===== src/rtl/gpio_pkg.sv =====
// Shared definitions for the GPIO port controller: register map,
// register-select decode and edge-mode encodings.
package gpio_pkg;

    localparam int BUS_W  = 32;
    localparam int ADDR_W = 5;

    // Byte offsets of the register map.
    localparam logic [ADDR_W-1:0] OFF_DOUT   = 5'h00;
    localparam logic [ADDR_W-1:0] OFF_DIN    = 5'h04;
    localparam logic [ADDR_W-1:0] OFF_DIR    = 5'h08;
    localparam logic [ADDR_W-1:0] OFF_IE     = 5'h0C;
    localparam logic [ADDR_W-1:0] OFF_MODE   = 5'h10;
    localparam logic [ADDR_W-1:0] OFF_STATUS = 5'h14;
    localparam logic [ADDR_W-1:0] OFF_TOGGLE = 5'h18;
    localparam logic [ADDR_W-1:0] OFF_RSVD   = 5'h1C;

    // Register index, i.e. addr[4:2].
    typedef enum logic [2:0] {
        REG_DOUT   = 3'd0,
        REG_DIN    = 3'd1,
        REG_DIR    = 3'd2,
        REG_IE     = 3'd3,
        REG_MODE   = 3'd4,
        REG_STATUS = 3'd5,
        REG_TOGGLE = 3'd6,
        REG_RSVD   = 3'd7
    } gpio_reg_e;

    // Per-pin MODE bit encoding.
    localparam logic MODE_RISING  = 1'b0;
    localparam logic MODE_FALLING = 1'b1;

    // Byte address to register index; the two low address bits are ignored.
    function automatic gpio_reg_e reg_sel(input logic [ADDR_W-1:0] a);
        return gpio_reg_e'(a[4:2]);
    endfunction

endpackage


===== src/rtl/gpio_sync.sv =====
// Multi-stage synchronizer bringing asynchronous pin inputs into the clk domain.
module gpio_sync
    import gpio_pkg::*;
#(
    parameter int WIDTH       = 10,
    parameter int SYNC_STAGES = 2
) (
    input  logic             clk,
    input  logic             rst,
    input  logic [WIDTH-1:0] i_async,
    output logic [WIDTH-1:0] o_sync
);

    logic [WIDTH-1:0] r_chain [SYNC_STAGES];

    // Shift the pin values down the flop chain; stage 0 is the metastable one.
    always_ff @(posedge clk or posedge rst) begin
        if (rst) begin
            for (int i = 0; i < SYNC_STAGES; i++) begin
                r_chain[i] <= '0;
            end
        end else begin
            r_chain[0] <= i_async;
            for (int i = 1; i < SYNC_STAGES; i++) begin
                r_chain[i] <= r_chain[i-1];
            end
        end
    end

    assign o_sync = r_chain[SYNC_STAGES-1];

endmodule


===== src/rtl/gpio_port_ctrl.sv =====
// GPIO port controller: register file, output/direction drive, synchronized
// inputs with per-pin rising/falling edge capture into a W1C status register,
// and a level interrupt.
//
// Bus handshake: we and re are single-cycle strobes with no back-pressure.
// A write commits on the clk edge where we=1. A read samples the register on
// the edge where re=1 and presents it on rdata with rvalid=1 for exactly the
// following cycle; rdata is 0 whenever rvalid is 0. With we and re together
// the read returns the contents from before the write.
module gpio_port_ctrl
    import gpio_pkg::*;
#(
    parameter int WIDTH       = 10,
    parameter int SYNC_STAGES = 2
) (
    input  logic              clk,
    input  logic              rst,
    input  logic              we,
    input  logic              re,
    input  logic [ADDR_W-1:0] addr,
    input  logic [BUS_W-1:0]  wdata,
    output logic [BUS_W-1:0]  rdata,
    output logic              rvalid,
    input  logic [WIDTH-1:0]  GPIO_Port_In,
    output logic [WIDTH-1:0]  GPIO_Port_Out,
    output logic [WIDTH-1:0]  GPIO_Port_OE,
    output logic              irq
);

    // Architectural registers.
    logic [WIDTH-1:0] r_dout;
    logic [WIDTH-1:0] r_dir;
    logic [WIDTH-1:0] r_ie;
    logic [WIDTH-1:0] r_mode;
    logic [WIDTH-1:0] r_status;

    // Edge detection and read path state.
    logic [WIDTH-1:0] r_edge_dly;
    logic [BUS_W-1:0] r_rdata;
    logic             r_rvalid;

    // Decode and datapath wires.
    gpio_reg_e        w_sel;
    logic [WIDTH-1:0] w_sync;
    logic [WIDTH-1:0] w_wdata;
    logic [WIDTH-1:0] w_rise;
    logic [WIDTH-1:0] w_fall;
    logic [WIDTH-1:0] w_edge;
    logic [WIDTH-1:0] w_clr;
    logic [WIDTH-1:0] w_status_next;
    logic [BUS_W-1:0] w_rd_mux;
    logic             w_unused_bits;

    gpio_sync #(
        .WIDTH       (WIDTH),
        .SYNC_STAGES (SYNC_STAGES)
    ) u_sync (
        .clk     (clk),
        .rst     (rst),
        .i_async (GPIO_Port_In),
        .o_sync  (w_sync)
    );

    assign w_sel   = reg_sel(addr);
    assign w_wdata = wdata[WIDTH-1:0];

    // Upper write-data bits and byte-lane address bits carry no meaning here.
    assign w_unused_bits = ^{wdata, addr[1:0]};

    // Edge detect: synchronized value against one more cycle of delay.
    assign w_rise = w_sync & ~r_edge_dly;
    assign w_fall = ~w_sync & r_edge_dly;

    // Select the edge type per pin from MODE.
    always_comb begin
        w_edge = '0;
        for (int i = 0; i < WIDTH; i++) begin
            w_edge[i] = (r_mode[i] == MODE_FALLING) ? w_fall[i] : w_rise[i];
        end
    end

    // W1C clear mask; a detected edge overrides a clear of the same bit.
    assign w_clr         = (we && (w_sel == REG_STATUS)) ? w_wdata : '0;
    assign w_status_next = (r_status & ~w_clr) | w_edge;

    // Read mux over current (pre-write) register contents, zero-extended.
    always_comb begin
        w_rd_mux = '0;
        case (w_sel)
            REG_DOUT:   w_rd_mux = BUS_W'(r_dout);
            REG_DIN:    w_rd_mux = BUS_W'(w_sync);
            REG_DIR:    w_rd_mux = BUS_W'(r_dir);
            REG_IE:     w_rd_mux = BUS_W'(r_ie);
            REG_MODE:   w_rd_mux = BUS_W'(r_mode);
            REG_STATUS: w_rd_mux = BUS_W'(r_status);
            default:    w_rd_mux = '0;
        endcase
    end

    // Register writes; DIN, TOGGLE readback and the reserved slot hold no state.
    always_ff @(posedge clk or posedge rst) begin
        if (rst) begin
            r_dout   <= '0;
            r_dir    <= '0;
            r_ie     <= '0;
            r_mode   <= '0;
            r_status <= '0;
        end else begin
            r_status <= w_status_next;
            if (we) begin
                case (w_sel)
                    REG_DOUT:   r_dout <= w_wdata;
                    REG_DIR:    r_dir  <= w_wdata;
                    REG_IE:     r_ie   <= w_wdata;
                    REG_MODE:   r_mode <= w_wdata;
                    REG_TOGGLE: r_dout <= r_dout ^ w_wdata;
                    default:    ;
                endcase
            end
        end
    end

    // Delay flop for edge detection; zero at reset so a pin held high reports a rising edge.
    always_ff @(posedge clk or posedge rst) begin
        if (rst) begin
            r_edge_dly <= '0;
        end else begin
            r_edge_dly <= w_sync;
        end
    end

    // Registered read response: one-cycle latency, rdata forced to 0 when not valid.
    always_ff @(posedge clk or posedge rst) begin
        if (rst) begin
            r_rdata  <= '0;
            r_rvalid <= 1'b0;
        end else begin
            r_rvalid <= re;
            r_rdata  <= re ? w_rd_mux : '0;
        end
    end

    assign rdata         = r_rdata;
    assign rvalid        = r_rvalid;
    assign GPIO_Port_Out = r_dout;
    assign GPIO_Port_OE  = r_dir;
    assign irq           = |(r_status & r_ie);

endmodule


===== config.mk =====
export PLATFORM = asap7
export DESIGN_NAME = gpio_port_ctrl
export DESIGN_NICKNAME = d
export VERILOG_FILES = /design/src/rtl/gpio_pkg.sv /design/src/rtl/gpio_sync.sv /design/src/rtl/gpio_port_ctrl.sv
export SDC_FILE = /design/constraint.sdc
export NUM_CORES = 1
export LEC_CHECK = 0
export BUFFER_PORTS_ARGS = -buffer_cell BUFx2_ASAP7_75t_R
export CORE_MARGIN = 2
export CORE_UTILIZATION = 45
export CORNER = BC
export DETAILED_ROUTE_END_ITERATION = 12
export PLACE_DENSITY_LB_ADDON = 0.2
export SYNTH_ARGS = -nofsm -noshare
export SYNTH_HDL_FRONTEND = slang
export SYNTH_SLANG_ARGS = --single-unit

===== constraint.sdc =====
# times in ps, capacitances in fF
create_clock -name clk -period 400 [get_ports clk]
set_clock_uncertainty 15 [all_clocks]
set_input_delay 80 -clock clk [delete_from_list [all_inputs] [get_ports clk]]
set_output_delay 80 -clock clk [all_outputs]
set_load 2 [all_outputs]

# == Word-level counts from Yosys, hierarchy flattened ==
# Index checks and enable logic that the tools add are counted.
# word_totals
romBits,0
n_memories,0
ramBits,0
input_bits,51
register_bits,91
wordCells,47
latchBits,0
# classes
eq_ne,6
n_addsub,0
n_mul,0
order_cmp,0
div_mod_pow,0
shift,0
bitwise,9
reduce_logical,8
muxes,14
# op_table
cell,n
10-bit case mux with 6 select lines,1
10-bit bitwise AND,4
10-bit NOT,3
10-bit 2-to-1 mux,2
10-bit case mux with 2 select lines,1
1-bit 2-to-1 mux,10
10-bit OR,1
10-bit OR reduction,1
10-bit bitwise XOR,1
"3-bit == test, second input constant",3
2-bit AND reduction,4
"3-bit by 2-bit == test with 1-bit output, second input constant",2
"3-bit by 1-bit == test with 1-bit output, second input constant",1
3-bit zero test,1
2-bit nonzero test,1
1-bit logical AND,1

# == Logic depth before layout (Yosys ltp) ==
# Gate-level depths: netlist (run 1).
# depth
ltp_word,6
depth_mapped,6
ltp_nobuf,4

# == Cells and area by module ==
# Synthesis (run 1) repeated with hierarchy kept, for this count alone.
# hier_totals
cells_unflattened,465
hier_area_um2,67.987
# modules_own_cells
module,area_each_um2,cells_each,instances
gpio_port_ctrl,58.101,413,1
gpio_sync,9.885,52,1

# == Least setup slack after synthesis (run 1) ==
# Ideal clock, no wire load.
# synth_timing
path_kind,input -> register
startpoint,in addr[2]
endpoint,"reg r_rdata[1], in the netlist rdata[1]"
stages,6
arrival_time_ps,173.2
setup_slack_ps,197.2
required_time_ps,370.4
setup_ps,14.6
cell_sequence,BUFx6f > INVx2 > BUFx2 > AND3x1 > OA21x2 > OA21x2
# synth_between
elab_chain_cells,3
# synth_lines
element,line,rtl
from (decl),gpio_port_ctrl.sv:20,"input logic [ADDR_W-1:0] addr,"
3-bit == test (tied with other cells),gpio_port_ctrl.sv:89,case (w_sel)
10-bit case mux with 6 select lines *,gpio_port_ctrl.sv:89,
10-bit 2-to-1 mux *,gpio_port_ctrl.sv:139,r_rdata <= re ? w_rd_mux : '0;
to (signal assigned),gpio_port_ctrl.sv:139,
to (decl),gpio_port_ctrl.sv:39,logic [BUS_W-1:0] r_rdata;
# Every way passes the cells marked *; elsewhere a longest branch is shown, timed or not.
# A chain may end at the register's enable or synchronous reset.

# == Worst setup path after layout (run 1) ==
# layout_timing
startpoint,reg r_status[2]
endpoint,out irq
# layout_between
elab_chain_cells,2
# layout_lines
element,line,rtl
from (decl),gpio_port_ctrl.sv:35,logic [WIDTH-1:0] r_status;
from (signal assigned),gpio_port_ctrl.sv:109,r_status <= w_status_next;
10-bit bitwise AND,gpio_port_ctrl.sv:147,assign irq = |(r_status & r_ie);
10-bit OR reduction,gpio_port_ctrl.sv:147,
to (decl),gpio_port_ctrl.sv:27,output logic irq
# Every way passes these cells.

==> results.cfg, run 1 <==
[floorplanning]
die_w_microns = 16.1
dieArea_sq_um = 258
initial_core_util_pct = 46.0
ios = 105
coreArea_sq_um = 142
die_h_microns = 16.1
rows = 44

[layout]
fin_nets = 631
n_antenna_cell = 0
syn_to_final_growth_pct = 15.7
layout-drive-gt1-share_pct = 26.7
instances_no_fill = 673
fillerInstances = 782

[setup_path]
critical_path_class = reg2out
timing.rr.start = r_mode[2]$_DFFE_PP0P_
crit_required_ps = 305
r2r_slack_ps = 247
cp_max_fo = 3
start_kind = register
slowest_stage = DFFASRHQNx1
slowest_delay_ps = 53
ff2ff_path_depth = 4
path_cells = OAI22x1 > OR5x1 > BUFx2
crit_arrival_ps = 170
r2r_end = rdata[2]$_DFF_PP0_
critPathCaptureType = output port

[yosys]
syn_area_sq_um = 65.6
async_flop_share_pct = 100
synth_top_area_share_pct = 52.6
avgSynthCellArea_sq_um = 0.149
synth_seq_cells = 91
netlist_instances = 440
synthFlopType = DFFASRHQNx1
ys_seq_area_share_pct = 52.6
yosysWarnings = 1
synth_area_leaders = DFFASRHQNx1, OA21x2, NAND2x1, INVx1, BUFx2
yosys.cell_count.top_type = DFFASRHQNx1
synth_top_area_cell = DFFASRHQNx1
synth_common_cells = DFFASRHQNx1, INVx1, OA21x2
synth_cell_types = 31

[grt]
grt_pass1_wl_microns = 2170
grt_max_degree = 53
grt_pass1_vias = 3999
gr-total-overflow = 0
track_usage_pct = 6.62

[timing]
slew_headroom_pct = 52.8
rsz0062_at_grt = false
tns_ps = 0
setup_viol = 0
timing.fmax_mhz = 3770
tightest_slew_ps = 151
min_period_ps = 265
final-max-slew-violation-count = 0
finalHoldViolCount = 0
fin_crit_sh_pct = 66.3

[clock_tree]
cts_made_buffers = 9
htree_levels = 3
cts_resized = 0
cts_hold_buf = 0
clockBufferDepth = 2
clk_latency_ps = 50
path_clk_slew_ps = 22
cts_root_buffer = BUFx4
tritoncts = done
clkSinkCount = 91
cts_setup_buffers = 0

[min_path]
hold_start = GPIO_Port_In[4]
worstHoldEndpoint = u_sync.r_chain[14]$_DFF_PP0_
worstHoldPathCells = 1
hold_path.class = in2reg

[place]
place_congestion = 0.531
place_inst = 657
dp_hpwl_microns = 986
io_buffer_count = 58

[route]
drc = 0
via_per_inst = 6.61
wl_microns = 1410
via_count = 4451
drt.antenna.violating_nets = 0
drt_first_iter_violations = 110
firstDrtPassIters = 4
wl_per_cell_microns = 2.10

[power_and_ir_drop]
ir_drop_v = 0.00271
p_leak_nw = 33.2
power_density_mw_per_mm2 = 10300

[status]
status = finished, final reports clean

[job]
maxCapViolCount = 0
==> cells in the final DEF, fill, tap and decap left out, types with 2 or more instances in the layout <==
| cell type | n |
|---|---|
| AND3x1 | 16 |
| OA211x2 | 5 |
| OA21x2 | 50 |
| OR3x1 | 11 |
| TIELOx1 | 22 |
| TIEHIx1 | 91 |
| BUFx4 | 9 |
| NAND2x1 | 49 |
| AOI21x1 | 12 |
| BUFx2 | 58 |
| AO221x1 | 9 |
| NOR2x1 | 11 |
| OAI22x1 | 8 |
| AND4x1 | 3 |
| AND2x2 | 16 |
| INVx5 | 2 |
| AO33x2 | 2 |
| AO21x1 | 10 |
| AOI211x1 | 10 |
| BUFx12 | 2 |
| INVx1 | 66 |
| OR4x1 | 13 |
| INVx3 | 2 |
| AO32x1 | 4 |
| BUFx3 | 2 |
| DFFASRHQNx1 | 91 |
| INVx2 | 3 |
==> layout make-up <==
cell class              instances  area [sq um]  area share [%]
clock inverters                 4         0.365           0.481
well taps                      88          2.57            3.38
multi-input cells             234          24.2            31.9
tie cells                     113          4.94            6.52
inverters                      70          3.13            4.13
clock buffers                  12          1.56            2.06
repair buffers                 61          4.55            6.00
flip-flops and latches         91          34.5            45.5
==> worst max-delay path: cells and delay by family (launching register included) <==
| kind | cells | cell delay (ps) |
|---|---|---|
| flops | 1 | 53 |
| simple gates | 1 | 35 |
| compound gates | 1 | 15 |
| buf+inv | 1 | 17 |
==> state kept, by name, indices dropped and copies added, names as in the netlist <==
name,flops
GPIO_Port_OE,10
GPIO_Port_Out,10
r_edge_dly,10
r_ie,10
r_mode,10
r_status,10
rdata,10
rvalid,1
u_sync.o_sync,10
u_sync.r_chain,10
==> cells by family (layout without fill, tap and decap cells) <==
family / Yosys count / in the layout / share of synthesized area [%]
buffers and inverters: 113 / 147 / 10.3
AO/OA/AOI/OAI: 111 / 111 / 19.9
AND/OR/NAND/NOR: 123 / 123 / 17.0
other: 2 / 113 / 0.133
flip-flops: 91 / 91 / 52.6
==> per-layer routing <==
metal / share of wire (%) / wire (microns) / GRT usage (%)
M7: 0 / 0 / 0
M6: 0 / 0 / 0
M5: 3.2 / 45 / 1.80
M4: 11 / 157 / 3.20
M3: 49 / 689 / 13.0
M2: 37 / 520 / 14.4
==> worst max path at each step <==
stage          slack, ps  cells after the start                           to             startpoint
2_1_floorplan        139                      1  GPIO_Port_OE[0]$_DFFE_PP0P_                    rst
3_3_place_gp          94                      5        r_mode[8]$_DFFE_PP0P_                addr[4]
3_5_place_dp          92                      5        r_mode[7]$_DFFE_PP0P_                addr[4]
4_1_cts              132                      3                          irq  r_status[0]$_DFF_PP0_
5_1_grt              127                      3                          irq  r_status[2]$_DFF_PP0_
6_report             135                      3                          irq  r_status[2]$_DFF_PP0_
==> per-stage QoR <==
stage	cell area (sq um)	setup WS [ps]	power (mW)	util (%)	hold slack [ps]
detailed placement	73.9	92.5	0.559	51.9	16.2
finish	75.8	135	0.779	53.2	10.9
global placement	73.9	94.3	0.557	51.9	15.9
CTS	75.8	132	0.782	53.2	9.51
global route	75.8	127	0.804	53.2	7.77
floorplan	70.4	139	0.524	-	15.8
==> report_power, final <==
| part | total (mW) | switching (mW) | internal (mW) | leakage, nW |
|---|---|---|---|---|
| combinational | 0.178 | 0.0903 | 0.0875 | 20.8 |
| clock | 0.228 | 0.123 | 0.106 | 1.57 |
| sequential | 0.373 | 0.0427 | 0.330 | 10.9 |
Note: power is estimated with default switching activity, not from simulation.
==> inputs of run 2 (changes only) <==
- clock period: 400 -> 215 ps (I/O delays scaled with it)
==> results.cfg, run 2 (synthesis gave the netlist of run 1 again) <==
[grt]
grt_pass1_wl_microns = 2310
gr-total-overflow = 0
track_usage_pct = 6.93
grt_pass1_vias = 4429
grt_max_degree = 31

[clock_tree]
tritoncts = done
path_clk_slew_ps = 21
cts_made_buffers = 9
htree_levels = 3
clockBufferDepth = 2
cts_root_buffer = BUFx4
clk_latency_ps = 49
clkSinkCount = 91

[setup_path]
slowest_delay_ps = 49
start_kind = register
cp_top_family = flip-flops
crit_arrival_ps = 162
crit_required_ps = 157
critical_path_class = reg2out
cp_num_buf_inv = 1
critPathCaptureType = output port
cp_max_fo = 2
timing.rr.start = r_ie[6]$_DFFE_PP0P_
slowest_stage = DFFASRHQNx1
cp-startpoint = r_status[9]$_DFF_PP0_
path_cells = OAI22x1 > OR5x1 > BUFx3

[route]
drt_first_iter_violations = 107
via_per_inst = 6.35
via_count = 4788
drt.antenna.violating_nets = 0
drc = 0
wl_per_cell_microns = 1.93
wl_microns = 1460
firstDrtPassIters = 2

[status]
status = finished, violations left
violations = negative setup slack

[layout]
n_antenna_cell = 0
final_cell_mix = BUFx2, DFFASRHQNx1, TIEHIx1
syn_to_final_growth_pct = 26.0
layout_commonest_cell = BUFx2
fin_nets = 712
layout-drive-gt1-share_pct = 35.6

[floorplanning]
rows = 44
initial_core_util_pct = 46.0
coreArea_sq_um = 142
die_w_microns = 16.1
die_h_microns = 16.1
ios = 105
dieArea_sq_um = 258

[min_path]
hold_path.class = in2reg
hold_start = wdata[3]

[timing]
tightest_slew_ps = 79.5
fin_crit_sh_pct = 102
timing.hold.ws_ps = 9.45
setup_slack_ps = -5.15
setup_viol = 1
final-max-slew-violation-count = 0
finalHoldViolCount = 0
timing.fmax_mhz = 4540
slew_headroom_pct = 75.2
min_period_ps = 220
rsz0062_at_grt = true

[job]
maxCapViolCount = 0

[place]
io_buffer_count = 58
dp_slack_ps = 8.69
place_congestion = 0.545
dp_hpwl_microns = 1050

[power_and_ir_drop]
power_density_mw_per_mm2 = 18300
power_mw = 1.51
ir_drop_v = 0.00530
p_leak_nw = 38.9
==> run 2: per-stage QoR <==
step                area, sq um  cells  utilization [%]  setup TNS, ps
floorplan                  70.4    551                -              0
global placement           76.1    679             53.4              0
detailed placement         76.1    679             53.4              0
CTS                        82.2    750             57.7          -8.44
global route               82.6    754             58.0          -10.6
finish                     82.6    754             58.0          -5.15
==> run 2: final timing paths <==
path,slack [ps],depth (start not counted),to
max reg2reg,61,5,rdata[6]$_DFF_PP0_
min in group asynchronous,16,4,u_sync.r_chain[17]$_DFF_PP0_
max in group asynchronous,104,5,GPIO_Port_OE[2]$_DFFE_PP0P_
min reg2reg,14,1,u_sync.o_sync[8]$_DFF_PP0_
min,9,3,r_ie[3]$_DFFE_PP0P_
max,-5,3,irq
==> run 2: what timing repair did <==
action,CTS,global route
setup endpoints to repair,1,1
resized for setup,1,0
setup buffers,12,3
hold buffers,43,1
pin swaps,2,0
hold endpoints to repair,61,1
==> run 2: layout make-up <==
class                      instances  area, sq um
clock inverter                     2        0.175
tap                               88         2.57
timing repair buffer             142         11.2
fill                             772         59.8
multi-input combinational        234         24.2
inverter                          70         3.13
sequential                        91         34.5
clock buffer                      14         1.81
tie                              113         4.94
==> run 2: per-layer routing <==
layer	up-vias	global-route usage [%]	wire length (microns)
M7	-	0	0
M6	0	0	0
M5	0	1.92	47
M4	56	2.90	156
M3	316	13.9	719
M2	2650	15.1	532
M1	1766	-	-
==> run 2: where the power goes <==
group	switching, mW	internal [mW]
Sequential	0.0731	0.615
Clock	0.217	0.216
Combinational	0.185	0.202
Total	0.475	1.03
==> run 2: tightest hold or removal path, delay by kind of cell <==
kind	cells	cell delay, ps
AO/OA/AOI/OAI	1	18
buffers and inverters	2	27
==> inputs of run 3 (changes only) <==
- BUFFER_PORTS_ARGS: -buffer_cell BUFx2_ASAP7_75t_R -> -buffer_cell BUFx3_ASAP7_75t_R
- clock period: 215 -> 220 ps (I/O delays scaled with it)
==> results.cfg, run 3 (synthesis gave the netlist of run 1 again) <==
[setup_path]
ff2ff_path_depth = 5
cp_max_fo = 2
r2r_slack_ps = 66
slowest_stage = DFFASRHQNx1
cp_top_family = flip-flops
slowest_delay_ps = 49
start_kind = register
critical_path_class = reg2out
critPathCaptureType = output port
path_cells = OAI22x1 > OR5x1 > BUFx3
cp_num_buf_inv = 1
crit_required_ps = 161
r2r_end = rdata[6]$_DFF_PP0_
timing.rr.start = r_ie[6]$_DFFE_PP0P_
crit_arrival_ps = 161

[timing]
setup_slack_ps = 0.0923
timing.hold.ws_ps = 8.56
setup_viol = 0
rsz0062_at_grt = true
min_period_ps = 220
final-max-slew-violation-count = 0
finalHoldViolCount = 0
tightest_slew_ps = 74.8
fin_crit_sh_pct = 100
timing.fmax_mhz = 4550
slew_headroom_pct = 76.6

[clock_tree]
clockBufferDepth = 2
path_clk_slew_ps = 20
clk_latency_ps = 49
cts_resized = 0
cts_root_buffer = BUFx4
cts_made_buffers = 9
tritoncts = done
htree_levels = 3
clkSinkCount = 91

[layout]
final_cell_mix = DFFASRHQNx1, TIEHIx1, BUFx3
n_antenna_cell = 0
fin_nets = 708
syn_to_final_growth_pct = 26.7
layout-drive-gt1-share_pct = 35.2
fillerInstances = 762
post-route-util_pct = 58.3

[grt]
track_usage_pct = 6.89
grt_pass1_vias = 4315
gr-total-overflow = 0
grt_max_degree = 42
grt_pass1_wl_microns = 2280

[power_and_ir_drop]
ir_drop_v = 0.00516
power_density_mw_per_mm2 = 17900
p_leak_nw = 39.9

[floorplanning]
die_h_microns = 16.1
die_w_microns = 16.1
rows = 44
dieArea_sq_um = 258
ios = 105
coreArea_sq_um = 142
initial_core_util_pct = 46.0

[min_path]
hold_start = wdata[5]
worstHoldEndpoint = GPIO_Port_OE[5]$_DFFE_PP0P_
hold_path.class = in2reg
worstHoldPathCells = 3

[status]
status = finished, final reports clean

[route]
drc = 0
firstDrtPassIters = 3
drt.antenna.violating_nets = 0
via_per_inst = 6.30
wl_per_cell_microns = 1.92
drt_first_iter_violations = 89
wl_microns = 1440
via_count = 4723

[place]
dp_hpwl_microns = 1060
dp_slack_ps = 18.9
io_buffer_count = 58
place_congestion = 0.536

[job]
maxCapViolCount = 0
## run 3: changes by cell type in the layout (fill, tap and decap cells not counted), sizes merged
cell	before	now
BUF	156	154
INV	72	70
## run 3: cell type report
class,count,area [sq um],share of cell area [%]
inverters,70,3.13,3.77
flip-flops and latches,91,34.5,41.5
well taps,88,2.57,3.09
multi-input cells,234,24.2,29.2
repair buffers,138,11.7,14.1
clock buffers,16,2.00,2.40
tie cells,113,4.94,5.95
## run 3: repair_timing
| action | 4_1_cts | 5_1_grt |
|---|---|---|
| pin swaps | 3 | 1 |
| setup buffers | 14 | 0 |
| hold buffers | 42 | 2 |
| endpoints found under the setup margin | 1 | 1 |
| hold endpoints to repair | 64 | 2 |
## run 3: worst reg2reg max path, delay by kind of cell (launching register included)
family / cells / stage delay [ps]
buffers and inverters: 1 / 18
AND/OR/NAND/NOR: 1 / 14
flip-flops: 1 / 47
AO/OA/AOI/OAI: 3 / 46
## run 3: per-stage QoR
stage	TNS (ps)	power, mW	std cells	area, sq um
after floorplan	0	0.951	551	70.4
after global placement	0	1.04	676	76.6
after detailed placement	0	1.04	676	76.6
after CTS	-1.85	1.49	748	82.9
after global routing	-7.25	1.53	750	83.1
final	0	1.48	750	83.1
## run 3: how the worst max path moves through the flow
| stage | from | endpoint | cells past startpoint |
|---|---|---|---|
| 2_1_floorplan | addr[2] | rdata[1]$_DFF_PP0_ | 6 |
| 3_3_place_gp | addr[3] | GPIO_Port_Out[7]$_DFFE_PP0P_ | 6 |
| 6_report | r_status[9]$_DFF_PP0_ | irq | 3 |
| 3_5_place_dp | addr[3] | GPIO_Port_Out[7]$_DFFE_PP0P_ | 6 |
| 4_1_cts | r_status[9]$_DFF_PP0_ | irq | 3 |
| 5_1_grt | r_ie[5]$_DFFE_PP0P_ | irq | 3 |
## run 3: per-layer routing
metal	wire (microns)	vias to the layer above	track usage [%]
M7	0	-	0
M6	0	0	0
M5	60	0	2.57
M4	144	58	2.46
M3	705	292	13.6
M2	532	2615	15.0
M1	-	1758	-
## run 3: power by group
part	internal [mW]	switching, mW
Sequential	0.601	0.0712
Clock	0.221	0.198
Combinational	0.210	0.183
